File: config.mk
export PLATFORM = asap7
export DESIGN_NAME = wb_arbiter_flat
export DESIGN_NICKNAME = d
export VERILOG_FILES = /design/src/rtl/wb_arbiter_if.sv /design/src/rtl/wb_arbiter.sv /design/src/flat_wrapper.sv
export SDC_FILE = /design/constraint.sdc
export NUM_CORES = 1
export LEC_CHECK = 0
export BUFFER_PORTS_ARGS = -buffer_cell BUFx2_ASAP7_75t_R
export CORE_ASPECT_RATIO = 2
export CORE_UTILIZATION = 40
export CORNER = WC
export CTS_BUF_LIST = BUFx8_ASAP7_75t_R
export DETAILED_ROUTE_END_ITERATION = 10
export PLACE_DENSITY = 0.8
export SLEW_MARGIN = 40
export SYNTH_ARGS = -nofsm -noshare
export SYNTH_HDL_FRONTEND = slang
export SYNTH_SLANG_ARGS = --single-unit
File: constraint.sdc
# times in ps, capacitances in fF
create_clock -name clk -period 530 [get_ports clk]
set_input_delay 26.5 -clock clk [delete_from_list [all_inputs] [get_ports clk]]
set_output_delay 26.5 -clock clk [all_outputs]
set_load 0.5 [all_outputs]
File: src/rtl/wb_arbiter_if.sv
// Pipelined 16-bit Wishbone port bundle.
// master drives the request, slave returns ack/stall/data.
interface wb_arbiter_if;
    logic        cyc;
    logic        stb;
    logic        we;
    logic [15:0] adr;
    logic [15:0] dat_w;
    logic [15:0] dat_r;
    logic        ack;
    logic        stall;

    modport master (
        output cyc, stb, we, adr, dat_w,
        input  dat_r, ack, stall
    );

    modport slave (
        input  cyc, stb, we, adr, dat_w,
        output dat_r, ack, stall
    );
endinterface

File: src/rtl/wb_arbiter.sv
// Two-master round-robin Wishbone arbiter with outstanding tracking
// and optional burst-limit preemption.
module wb_arbiter #(
    parameter int MAX_OUTSTANDING = 4,
    parameter int BURST_MAX       = 16
) (
    input  logic          clk,
    input  logic          rst,
    wb_arbiter_if.slave   m0,
    wb_arbiter_if.slave   m1,
    wb_arbiter_if.master  s
);
    localparam int CW = $clog2(MAX_OUTSTANDING + 1);
    localparam logic [CW-1:0] CNT_MAX = CW'(MAX_OUTSTANDING);

    typedef enum logic [1:0] {
        IDLE,
        OWN,
        DRAIN
    } state_t;

    state_t        state_q, state_d;
    logic          owner_q, owner_d;
    logic          last_q, last_d;
    logic [CW-1:0] cnt_q, cnt_d;
    logic [7:0]    burst_q, burst_d;

    logic own_cyc, own_stb, oth_cyc;
    logic full, preempt;
    logic stb_o, accept, ack_ok, own_stall;

    // Owner selection, limit flags and the slave-side request mux.
    always_comb begin
        own_cyc = owner_q ? m1.cyc : m0.cyc;
        own_stb = owner_q ? m1.stb : m0.stb;
        oth_cyc = owner_q ? m0.cyc : m1.cyc;
        full    = (cnt_q == CNT_MAX);
        // Once the burst budget is spent and the peer waits, no new strobes.
        preempt = (BURST_MAX != 0) && (int'(burst_q) >= BURST_MAX) && oth_cyc;

        stb_o   = 1'b0;
        s.cyc   = 1'b0;
        s.we    = 1'b0;
        s.adr   = '0;
        s.dat_w = '0;
        if (state_q != IDLE) begin
            s.cyc   = 1'b1;
            s.we    = owner_q ? m1.we : m0.we;
            s.adr   = owner_q ? m1.adr : m0.adr;
            s.dat_w = owner_q ? m1.dat_w : m0.dat_w;
            stb_o   = (state_q == OWN) && own_stb && !full && !preempt;
        end
        s.stb  = stb_o;
        accept = stb_o && !s.stall;
        ack_ok = s.ack && (state_q != IDLE) && (cnt_q != '0);
    end

    // Response routing: acks only to the owner, stalls to everyone else.
    always_comb begin
        own_stall = 1'b1;
        if (state_q == OWN) begin
            own_stall = s.stall | full | preempt;
        end
        m0.stall = m0.stb;
        m1.stall = m1.stb;
        if (state_q != IDLE) begin
            if (owner_q) begin
                m1.stall = own_stall;
            end else begin
                m0.stall = own_stall;
            end
        end
        m0.ack   = ack_ok && !owner_q;
        m1.ack   = ack_ok && owner_q;
        m0.dat_r = s.dat_r;
        m1.dat_r = s.dat_r;
    end

    // Next-state: grant, abort, preemption and drain bookkeeping.
    always_comb begin
        state_d = state_q;
        owner_d = owner_q;
        last_d  = last_q;
        cnt_d   = cnt_q + CW'(accept) - CW'(ack_ok);
        burst_d = burst_q;
        if (accept && burst_q != 8'hFF) begin
            burst_d = burst_q + 8'd1;
        end
        unique case (state_q)
            IDLE: begin
                if (m0.cyc || m1.cyc) begin
                    owner_d = (m0.cyc && m1.cyc) ? ~last_q : m1.cyc;
                    state_d = OWN;
                    cnt_d   = '0;
                    burst_d = '0;
                end
            end
            OWN: begin
                if (!own_cyc) begin
                    state_d = IDLE;
                    last_d  = owner_q;
                    cnt_d   = '0;
                end else if (preempt) begin
                    state_d = DRAIN;
                end
            end
            DRAIN: begin
                if (cnt_q == '0 || !own_cyc) begin
                    state_d = IDLE;
                    last_d  = owner_q;
                    cnt_d   = '0;
                end
            end
            default: begin
                state_d = IDLE;
            end
        endcase
    end

    // State registers; master 0 wins the first tie after reset.
    always_ff @(posedge clk or posedge rst) begin
        if (rst) begin
            state_q <= IDLE;
            owner_q <= 1'b0;
            last_q  <= 1'b1;
            cnt_q   <= '0;
            burst_q <= '0;
        end else begin
            state_q <= state_d;
            owner_q <= owner_d;
            last_q  <= last_d;
            cnt_q   <= cnt_d;
            burst_q <= burst_d;
        end
    end
endmodule
File: src/flat_wrapper.sv
// flat-port wrapper written by rule: the top's interface ports become plain ports
module wb_arbiter_flat 
#(
    parameter int MAX_OUTSTANDING = 4,
    parameter int BURST_MAX       = 16
)
  (clk, rst, m0_cyc, m0_stb, m0_we, m0_adr, m0_dat_w, m0_dat_r, m0_ack, m0_stall, m1_cyc, m1_stb, m1_we, m1_adr, m1_dat_w, m1_dat_r, m1_ack, m1_stall, s_cyc, s_stb, s_we, s_adr, s_dat_w, s_dat_r, s_ack, s_stall);
  wb_arbiter_if m0_i ();
  wb_arbiter_if m1_i ();
  wb_arbiter_if s_i ();
  input  logic clk;
  input  logic rst;
  input wire logic [$bits(m0_i.cyc)-1:0] m0_cyc;
  input wire logic [$bits(m0_i.stb)-1:0] m0_stb;
  input wire logic [$bits(m0_i.we)-1:0] m0_we;
  input wire logic [$bits(m0_i.adr)-1:0] m0_adr;
  input wire logic [$bits(m0_i.dat_w)-1:0] m0_dat_w;
  output wire logic [$bits(m0_i.dat_r)-1:0] m0_dat_r;
  output wire logic [$bits(m0_i.ack)-1:0] m0_ack;
  output wire logic [$bits(m0_i.stall)-1:0] m0_stall;
  input wire logic [$bits(m1_i.cyc)-1:0] m1_cyc;
  input wire logic [$bits(m1_i.stb)-1:0] m1_stb;
  input wire logic [$bits(m1_i.we)-1:0] m1_we;
  input wire logic [$bits(m1_i.adr)-1:0] m1_adr;
  input wire logic [$bits(m1_i.dat_w)-1:0] m1_dat_w;
  output wire logic [$bits(m1_i.dat_r)-1:0] m1_dat_r;
  output wire logic [$bits(m1_i.ack)-1:0] m1_ack;
  output wire logic [$bits(m1_i.stall)-1:0] m1_stall;
  output wire logic [$bits(s_i.cyc)-1:0] s_cyc;
  output wire logic [$bits(s_i.stb)-1:0] s_stb;
  output wire logic [$bits(s_i.we)-1:0] s_we;
  output wire logic [$bits(s_i.adr)-1:0] s_adr;
  output wire logic [$bits(s_i.dat_w)-1:0] s_dat_w;
  input wire logic [$bits(s_i.dat_r)-1:0] s_dat_r;
  input wire logic [$bits(s_i.ack)-1:0] s_ack;
  input wire logic [$bits(s_i.stall)-1:0] s_stall;
  assign m0_i.cyc = m0_cyc;
  assign m0_i.stb = m0_stb;
  assign m0_i.we = m0_we;
  assign m0_i.adr = m0_adr;
  assign m0_i.dat_w = m0_dat_w;
  assign m0_dat_r = m0_i.dat_r;
  assign m0_ack = m0_i.ack;
  assign m0_stall = m0_i.stall;
  assign m1_i.cyc = m1_cyc;
  assign m1_i.stb = m1_stb;
  assign m1_i.we = m1_we;
  assign m1_i.adr = m1_adr;
  assign m1_i.dat_w = m1_dat_w;
  assign m1_dat_r = m1_i.dat_r;
  assign m1_ack = m1_i.ack;
  assign m1_stall = m1_i.stall;
  assign s_cyc = s_i.cyc;
  assign s_stb = s_i.stb;
  assign s_we = s_i.we;
  assign s_adr = s_i.adr;
  assign s_dat_w = s_i.dat_w;
  assign s_i.dat_r = s_dat_r;
  assign s_i.ack = s_ack;
  assign s_i.stall = s_stall;
  wb_arbiter #(.MAX_OUTSTANDING(MAX_OUTSTANDING), .BURST_MAX(BURST_MAX)) u_core (.clk(clk), .rst(rst), .m0(m0_i), .m1(m1_i), .s(s_i));
endmodule
File: asap7_excerpts/config.mk
# Some lines of asap7/config.mk
# The design's config.mk overrides what is set with ?=.
export DONT_USE_CELLS          = *x1p*_ASAP7* *xp*_ASAP7*
export DONT_USE_CELLS          += SDF* ICG*
export IO_PLACER_H             ?= M4
export IO_PLACER_V             ?= M5
export PLACE_DENSITY ?= 0.60
export MIN_ROUTING_LAYER       ?= M2
export MIN_CLK_ROUTING_LAYER   ?= M4
export MAX_ROUTING_LAYER       ?= M7
File: asap7_excerpts/tech.lef
# Some lines of asap7/lef/asap7_tech_1x_201209.lef
LAYER M2
  TYPE ROUTING ;
  DIRECTION HORIZONTAL ;
  WIDTH 0.018 ;
  PITCH 0.045 0.036 ;
END M2
LAYER M3
  TYPE ROUTING ;
  DIRECTION VERTICAL ;
  PITCH 0.036 ;
  WIDTH 0.018 ;
END M3
LAYER M4
  TYPE ROUTING ;
  DIRECTION HORIZONTAL ;
  PITCH 0.048 ;
  WIDTH 0.024 ;
END M4
LAYER M5
  TYPE ROUTING ;
  DIRECTION VERTICAL ;
  PITCH 0.048 ;
  WIDTH 0.024 ;
END M5
LAYER M6
  TYPE ROUTING ;
  DIRECTION HORIZONTAL ;
  PITCH 0.064 ;
  WIDTH 0.032 ;
END M6
LAYER M7
  TYPE ROUTING ;
  DIRECTION VERTICAL ;
  PITCH 0.064 ;
  WIDTH 0.032 ;
  TYPE ROUTING ;
  DIRECTION VERTICAL ;
END M7
# Some lines of asap7/lef/asap7sc7p5t_28_R_1x_220121a.lef
SITE asap7sc7p5t
  CLASS CORE ;
  SIZE 0.054 BY 0.270 ;
END asap7sc7p5t
File: asap7_excerpts/setRC.tcl
# Some lines of asap7/setRC.tcl
# Resistance in kohm and capacitance in fF, per um of wire. Final timing uses extracted values instead.
set_layer_rc -layer M2 -resistance 4.62311E-02 -capacitance 1.84542E-01
set_layer_rc -layer M3 -resistance 3.63251E-02 -capacitance 1.53955E-01
set_layer_rc -layer M4 -resistance 2.03083E-02 -capacitance 1.89434E-01
set_layer_rc -layer M5 -resistance 1.93005E-02 -capacitance 1.71593E-01
set_layer_rc -layer M6 -resistance 1.18619E-02 -capacitance 1.76146E-01
set_layer_rc -layer M7 -resistance 1.25311E-02 -capacitance 1.47030E-01
set_wire_rc -signal -resistance 3.23151E-02 -capacitance 1.73323E-01
set_wire_rc -clock -resistance 5.13971E-02 -capacitance 1.44549E-01
File: asap7_excerpts/cells.lib
/* Excerpt of the cell library that the flow read, with its values unchanged. Cells: for some kinds
   of gate, the type with the most instances after synthesis. Some cells of the worst setup path
   after layout are included. Delay tables are given for some arcs of that path. Where several
   tables fit an arc's edges, the slowest sets its delay; tables that set no delay on this path are
   left out. Further tables are examples, with their first few index points only. All files have the
   units and conditions of the first. Other cells, attributes and tables are omitted. */
/* asap7/lib/NLDM/asap7sc7p5t_AO_RVT_SS_nldm_211120.lib.gz */
library (asap7sc7p5t_AO_RVT_SS_nldm_211120) {
  delay_model : table_lookup;
  capacitive_load_unit (1,ff);
  leakage_power_unit : "1pW";
  time_unit : "1ps";
  voltage_unit : "1V";
  nom_temperature : 100;
  nom_voltage : 0.63;
  operating_conditions (PVT_0P63V_100C) {
    process : 1;
    temperature : 100;
    voltage : 0.63;
  }
  power_lut_template (power_template_7x7_x1) {
    variable_1 : input_transition_time;
    variable_2 : total_output_net_capacitance;
  }
  cell (AO21x1_ASAP7_75t_R) {
    area : 0.08748;
    leakage_power () {
      value : 1595.57;
    }
    pin (Y) {
      direction : output;
      function : "(A1 * A2) + (B)";
      internal_power () {
        related_pin : "B";
        when : "(!A1 * !A2)";
        rise_power (power_template_7x7_x1) {
          index_1 ("5, 10, 20");
          index_2 ("0.72, 1.44, 2.88");
          values ( \
            "0.0825674, 0.085276, 0.087346", \
            "0.0801757, 0.0829891, 0.0852547", \
            "0.0757783, 0.0782676, 0.0810863" \
          );
        }
      }
    }
    pin (A1) {
      direction : input;
      capacitance : 0.514506;
      rise_capacitance : 0.514506;
      fall_capacitance : 0.50706;
    }
    pin (A2) {
      direction : input;
      capacitance : 0.528252;
      rise_capacitance : 0.528014;
      fall_capacitance : 0.528252;
    }
    pin (B) {
      direction : input;
      capacitance : 0.529141;
      rise_capacitance : 0.525341;
      fall_capacitance : 0.529141;
    }
  }
}
/* asap7/lib/NLDM/asap7sc7p5t_INVBUF_RVT_SS_nldm_220122.lib.gz */
library (asap7sc7p5t_INVBUF_RVT_SS_nldm_211120) {
  lu_table_template (delay_template_7x7_x1) {
    variable_1 : input_net_transition;
    variable_2 : total_output_net_capacitance;
  }
  cell (BUFx2_ASAP7_75t_R) {
    area : 0.0729;
    leakage_power () {
      value : 1885.9;
    }
    pin (Y) {
      direction : output;
      function : "A";
    }
    pin (A) {
      direction : input;
      capacitance : 0.5065;
      rise_capacitance : 0.5065;
      fall_capacitance : 0.506375;
    }
  }
  cell (INVx1_ASAP7_75t_R) {
    area : 0.04374;
    leakage_power () {
      value : 707.158;
    }
    pin (Y) {
      direction : output;
      function : "!A";
    }
    pin (A) {
      direction : input;
      capacitance : 0.578766;
      rise_capacitance : 0.578766;
      fall_capacitance : 0.578112;
    }
  }
  cell (INVx3_ASAP7_75t_R) {
    area : 0.0729;
    pin (Y) {
      direction : output;
      function : "!A";
      timing () {
        related_pin : "A";
        timing_sense : negative_unate;
        timing_type : combinational;
        cell_fall (delay_template_7x7_x1) {
          index_1 ("5, 10, 20, 40, 80, 160, 320");
          index_2 ("1.44, 2.88, 5.76, 11.52, 23.04, 46.08, 92.16");
          values ( \
            "6.6227, 9.01092, 13.7301, 23.0647, 41.7038, 78.8235, 153.192", \
            "8.48408, 10.7849, 15.5199, 24.868, 43.4394, 80.6075, 154.987", \
            "11.2209, 14.3869, 19.3142, 28.6378, 47.1749, 84.3335, 158.761", \
            "14.9617, 19.5175, 26.2252, 36.3408, 54.9979, 92.0915, 166.119", \
            "19.9924, 26.2912, 36.0137, 49.9321, 70.5074, 107.595, 181.751", \
            "26.8484, 35.6306, 49.2485, 68.9588, 97.2567, 138.824, 212.603", \
            "35.8842, 48.1267, 66.9776, 94.812, 134.175, 191.672, 275.878" \
          );
        }
      }
    }
    pin (A) {
      direction : input;
      capacitance : 1.64217;
      rise_capacitance : 1.64217;
      fall_capacitance : 1.6398;
    }
  }
}
/* asap7/lib/NLDM/asap7sc7p5t_SIMPLE_RVT_SS_nldm_211120.lib.gz */
library (asap7sc7p5t_SIMPLE_RVT_SS_nldm_211120) {
  lu_table_template (delay_template_7x7_x1) {
    variable_1 : input_net_transition;
    variable_2 : total_output_net_capacitance;
  }
  power_lut_template (power_template_7x7_x1) {
    variable_1 : input_transition_time;
    variable_2 : total_output_net_capacitance;
  }
  cell (AND2x2_ASAP7_75t_R) {
    area : 0.08748;
    leakage_power () {
      value : 2258.46;
    }
    pin (Y) {
      direction : output;
      function : "(A * B)";
      internal_power () {
        related_pin : "B";
        rise_power (power_template_7x7_x1) {
          index_1 ("5, 10, 20");
          index_2 ("1.44, 2.88");
          values ( \
            "0.138848, 0.144898", \
            "0.13715, 0.142799", \
            "0.133599, 0.138831" \
          );
        }
      }
    }
    pin (A) {
      direction : input;
      capacitance : 0.447496;
      rise_capacitance : 0.447496;
      fall_capacitance : 0.437154;
    }
    pin (B) {
      direction : input;
      capacitance : 0.490388;
      rise_capacitance : 0.489888;
      fall_capacitance : 0.490388;
    }
  }
  cell (FAx1_ASAP7_75t_R) {
    area : 0.20412;
    pin (CON) {
      direction : output;
      function : "(!A * !B) + (!A * !CI) + (!B * !CI)";
      timing () {
        related_pin : "B";
        timing_sense : negative_unate;
        timing_type : combinational;
        when : "(!A * CI)";
        cell_rise (delay_template_7x7_x1) {
          index_1 ("5, 10, 20, 40, 80, 160, 320");
          index_2 ("0.72, 1.44, 2.88, 5.76, 11.52, 23.04, 46.08");
          values ( \
            "31.4981, 40.9516, 59.4322, 96.078, 169.004, 314.83, 606.001", \
            "32.6253, 42.1087, 60.6915, 97.3902, 170.419, 316.141, 607.473", \
            "35.271, 44.8425, 63.7825, 100.404, 173.559, 319.323, 610.668", \
            "41.2688, 50.8346, 69.5097, 106.348, 179.568, 325.024, 616.641", \
            "52.4796, 63.4268, 82.0602, 118.709, 191.967, 337.768, 628.884", \
            "67.3411, 81.8956, 105.732, 145.106, 217.882, 363.115, 653.511", \
            "86.9037, 106.052, 137.015, 189.106, 270.987, 415.418, 705.196" \
          );
        }
      }
    }
    pin (SN) {
      direction : output;
      function : "(A * B * !CI) + (A * !B * CI) + (!A * B * CI) + (!A * !B * !CI)";
    }
    pin (A) {
      direction : input;
      capacitance : 1.68142;
      rise_capacitance : 1.68142;
      fall_capacitance : 1.67812;
    }
    pin (B) {
      direction : input;
      capacitance : 1.83977;
      rise_capacitance : 1.83875;
      fall_capacitance : 1.83977;
    }
    pin (CI) {
      direction : input;
      capacitance : 1.3961;
      rise_capacitance : 1.3915;
      fall_capacitance : 1.3961;
    }
  }
  cell (XNOR2x2_ASAP7_75t_R) {
    area : 0.16038;
    pin (Y) {
      direction : output;
      function : "(A * B) + (!A * !B)";
      timing () {
        related_pin : "B";
        timing_sense : negative_unate;
        timing_type : combinational;
        when : "!A";
        cell_rise (delay_template_7x7_x1) {
          index_1 ("5, 10, 20, 40, 80, 160, 320");
          index_2 ("1.44, 2.88, 5.76, 11.52, 23.04, 46.08, 92.16");
          values ( \
            "42.586, 47.8199, 57.4526, 76.1083, 113.078, 186.883, 334.347", \
            "43.8185, 49.056, 58.6787, 77.3377, 114.311, 188.113, 335.565", \
            "46.7809, 52.0103, 61.6559, 80.3066, 117.281, 191.08, 338.547", \
            "52.4053, 57.6436, 67.4198, 85.9809, 122.959, 196.761, 344.239", \
            "60.2124, 65.4359, 75.0696, 93.732, 130.708, 204.499, 351.982", \
            "70.7101, 75.972, 85.6014, 104.289, 141.233, 215.052, 362.546", \
            "83.8617, 89.1498, 98.8614, 117.585, 154.546, 228.452, 375.944" \
          );
        }
      }
    }
    pin (A) {
      direction : input;
      capacitance : 0.902191;
      rise_capacitance : 0.901377;
      fall_capacitance : 0.902191;
    }
    pin (B) {
      direction : input;
      capacitance : 0.858791;
      rise_capacitance : 0.858791;
      fall_capacitance : 0.773648;
    }
  }
}
* Use of the excerpt's cells after synthesis
** Instances and area
- AND2x2 :: number 74, area of all instances 6.474 µm²
- AO21x1 :: number 47, area of all instances 4.112 µm²
- BUFx2 :: number 44, area of all instances 3.208 µm²
- INVx1 :: number 18, area of all instances 0.787 µm²
- XNOR2x2 :: number 2, area of all instances 0.321 µm²
- FAx1 :: number 1, area of all instances 0.204 µm²
- INVx3 :: number 1, area of all instances 0.073 µm²
- other types (25) :: number 84, area of all instances 13.282 µm²
- total :: number 271, area of all instances 28.460 µm²

* Worst setup path after layout, arc by arc
With extracted wires. A load is pins plus wire; the timer also models wire resistance, so a delay can differ from the table's value at that load.
** Launch
- Path kind :: flip-flop to flip-flop
- Clock arrival at the launching flip-flop :: 61.5 ps
** Arcs
- DFFASRHQNx1 :: arc CLK -> QN, edge in and out rise -> rise, input wire delay 0.0 ps, input transition 19.6 ps, fanout 3, load 2.78 fF, arc delay 101.4 ps
- INVx3 :: arc A -> Y, edge in and out rise -> fall, input wire delay 0.2 ps, input transition 61.3 ps, fanout 2, load 0.98 fF, arc delay 15.9 ps
- OA211x2 :: arc B -> Y, edge in and out fall -> fall, input wire delay 0.1 ps, input transition 16.4 ps, fanout 3, load 2.57 fF, arc delay 61.2 ps
- OA211x2 :: arc B -> Y, edge in and out fall -> fall, input wire delay 0.2 ps, input transition 30.3 ps, fanout 2, load 3.06 fF, arc delay 67.9 ps
- NAND3x2 :: arc B -> Y, edge in and out fall -> rise, input wire delay 0.4 ps, input transition 32.8 ps, fanout 2, load 1.80 fF, arc delay 29.0 ps
- INVx2 :: arc A -> Y, edge in and out rise -> fall, input wire delay 0.1 ps, input transition 33.0 ps, fanout 1, load 1.88 fF, arc delay 17.1 ps
- FAx1 :: arc B -> CON, edge in and out fall -> rise, input wire delay 0.1 ps, input transition 17.7 ps, fanout 1, load 1.10 fF, arc delay 39.7 ps
- XNOR2x2 :: arc A -> Y, edge in and out rise -> fall, input wire delay 0.1 ps, input transition 67.8 ps, fanout 1, load 1.01 fF, arc delay 66.6 ps
- XNOR2x2 :: arc B -> Y, edge in and out fall -> rise, input wire delay 0.1 ps, input transition 16.8 ps, fanout 1, load 0.56 fF, arc delay 42.6 ps
- AND2x2 :: arc B -> Y, edge in and out rise -> rise, input wire delay 0.0 ps, input transition 13.6 ps, fanout 1, load 0.66 fF, arc delay 27.7 ps
** End of the path
- Data arrival time :: 531.9 ps
- Data required time :: 562.2 ps
- Setup slack :: 30.3 ps

==> flow_summary.yaml <==
sta:
  rsz0062_at_grt: "no"
  fin_crit_ps: 500
  timing.final.crit_share_pct: 94.3
  setup_ws_ps: 30.3
  setup_viol: 0
  final-hold-violation-count: 0
  fmax_mhz: 2000
  worst_pin_slew_ps: 171
  relSlewSlack_pct: 46.4
  setup-tns-final_ps: 0
  drv_slew: 0
  clock_skew_ps: 2.31
worst_hold_path:
  worst_hold_path_type: "input pin to asynchronous set/reset pin"
place:
  portBuffers: 112
  routabilityCongestion: 0.537
  dp_hpwl_um: 633
  pre_cts_ws_ps: 31.3
  place_inst: 449
clock_network:
  cts_resized: 0
  cts_max_path_buffers: 2
  clk_pin_slew_ps: 20
  cts_sinks: 15
  cts_tree: "built"
  numCtsBuffers: 3
  htreeDepth: 1
  clk_latency_ps: 62
  clockRootBuffer: "BUFx8"
layout:
  n_antenna_cell: 0
  drive_gt1_share_pct: 63.6
  fill_cells: 422
  final_nets: 460
  synthToLayoutAreaGrowth_pct: 33.1
  area.sequential_um2: 5.69
  final_cells: 454
  multi_input_area_um2: 18.4
critical_path:
  path_cells: "INVx3 > OA211x2 > OA211x2 > NAND3x2 > INVx2 > FAx1 > XNOR2x2 > XNOR2x2 > AND2x2"
  endpoint_kind: "flip-flop"
  worstSetupStartpointType: "flip-flop"
  critical_path.slowest_cell: "DFFASRHQNx1"
  arrival_ps: 532
  critPathMaxStageDelay_ps: 101
  critical_path_class: "flip-flop to flip-flop"
  required_ps: 562
  path_max_fanout: 3
yosys:
  ys.warnings.count: 1
  ys_seq_area_share_pct: 20.0
  ys_ff_latch: 15
  syn_area_per_cell_um2: 0.105
  synth_cell_types: 32
  synth_common_cells: "AND2x2 (74), AO21x1 (47), BUFx2 (44)"
  synthFlopType: "DFFASRHQNx1"
  yosysMostFrequentCell: "AND2x2"
  synthArstFlopShare_pct: 100
  yosys.area.top_type_share_pct: 22.7
  synthCells: 271
  yosysTopAreaCell: "AND2x2"
  synth.area.top_cells: "AND2x2 (23%), DFFASRHQNx1 (20%), AO21x1 (14%)"
  syn_area_um2: 28.5
detailed_routing:
  dr.pass1.iters: 2
  drt_iter0_drc: 41
  wl_per_cell_um: 1.63
  drt-total-wl_um: 739
  ant_nets: 0
  drc: 0
  via_per_inst: 5.79
  vias: 2629
pwr:
  finalPower_mw: 0.309
  power_density_nw_per_um2: 8150
  vdd_drop_max_uv: 6280
  cellLeakagePower_nw: 448
floorplan:
  core_region_area_um2: 68.3
  dieArea_um2: 111
  start_util_pct: 41.6
  die_h_um: 13.9
  ios: 161
  die-width_um: 7.96
  rows: 43
global_route:
  grt_max_degree: 43
  grt_pass1_wl_mm: 1.14
  first_global_vias: 2635
  gr-usage-all-layers_pct: 8.00
  overflow: 0
flow_run:
  max-cap-violations: 0
run_status:
  status: "completed"
-- cell families after synthesis --
group,after synthesis,share of synthesized area [%]
AO/OA/AOI/OAI,74,26.2
XOR/XNOR,2,1.13
adder cells (fa/ha/maj),1,0.717
buffers and inverters,65,15.1
flip-flops,15,20.0
other,1,0.154
AND/OR/NAND/NOR,113,36.7
-- cell type report --
class / count / share of cell area (%)
Multi-Input combinational cell: 190 / 48.7
Inverter: 19 / 2.39
Tap cell: 86 / 6.62
Tie cell: 15 / 1.73
Timing Repair Buffer: 125 / 24.1
Clock inverter: 1 / 0.115
Sequential cell: 15 / 15.0
Clock buffer: 3 / 1.39
-- routing by layer --
layer / vias up / track usage, % / wire length, µm
M1: 1045 / - / -
M2: 1316 / 14.2 / 216
M3: 170 / 17.5 / 372
M4: 92 / 2.28 / 85
M5: 6 / 4.59 / 63
M6: 0 / 0.125 / 0
M7: - / 0 / 0
-- timing repair --
action | 4_1_cts | 5_1_grt
hold buffers | 1 | 0
setup endpoints to repair | 0 | 0
setup buffers | 0 | 0
hold endpoints to repair | 14 | 0
-- worst paths after layout --
path | to | from | slack (ps) | cells past startpoint
setup / recovery | u_core.cnt_q[2]$_DFF_PP0_ | u_core.state_q[0]$_DFFE_PP0P_ | 30 | 9
hold / removal | u_core.cnt_q[2]$_DFF_PP0_ | rst | 13 | 3
setup reg to reg | u_core.cnt_q[2]$_DFF_PP0_ | u_core.state_q[0]$_DFFE_PP0P_ | 30 | 9
hold reg to reg | u_core.burst_q[7]$_DFF_PP0_ | u_core.burst_q[7]$_DFF_PP0_ | 96 | 1
max in group asynchronous | u_core.last_q$_DFFE_PP1P_ | rst | 457 | 3
min in group clk | u_core.state_q[1]$_DFFE_PP0P_ | m1_cyc | 25 | 3
-- stage by stage --
stage | util, % | hold WS [ps] | area (µm²)
floorplan | - | 43.9 | 29.1
global placement | 54.4 | 53.0 | 37.2
detailed placement | 54.5 | 53.0 | 37.2
CTS | 55.4 | 15.1 | 37.9
global route | 55.4 | 16.7 | 37.9
finish | 55.4 | 13.1 | 37.9
-- cell usage in the layout (no fill, tap or decap), types with 2 or more instances in the layout --
master / instances
AND4x1: 5
AND2x2: 74
OA211x2: 5
OAI21x1: 2
BUFx2: 124
TIEHIx1: 15
AO21x1: 47
INVx1: 16
INVx2: 3
XNOR2x2: 2
OA21x2: 9
OA31x2: 3
OR3x1: 8
AND3x1: 4
DFFASRHQNx1: 15
BUFx8: 3
OR4x1: 3
NAND2x1: 5
AOI21x1: 6
OR2x2: 3
NOR2x1: 4
-- critical path, delay by kind of cell (launching register included) --
| family | cells | cell delay, ps |
|---|---|---|
| buffers and inverters | 2 | 33 |
| flip-flops | 1 | 101 |
| XOR/XNOR | 2 | 109 |
| AO/OA/AOI/OAI | 2 | 129 |
| AND/OR/NAND/NOR | 2 | 57 |
| adder cells (fa/ha/maj) | 1 | 40 |
-- sequential cells by signal, summed over array words and instances (netlist names) --
signal and flops:
u_core.owner_q 1, u_core.cnt_q 3, u_core.state_q 2, u_core.burst_q 8, u_core.last_q 1
-- power breakdown --
group / internal, mW / switching [mW] / leakage [nW]
clock network: 0.0153 / 0.00886 / 10.3
registers: 0.0283 / 0.00665 / 29.3
logic: 0.140 / 0.109 / 408
Note: power is estimated with default switching activity, not from simulation.
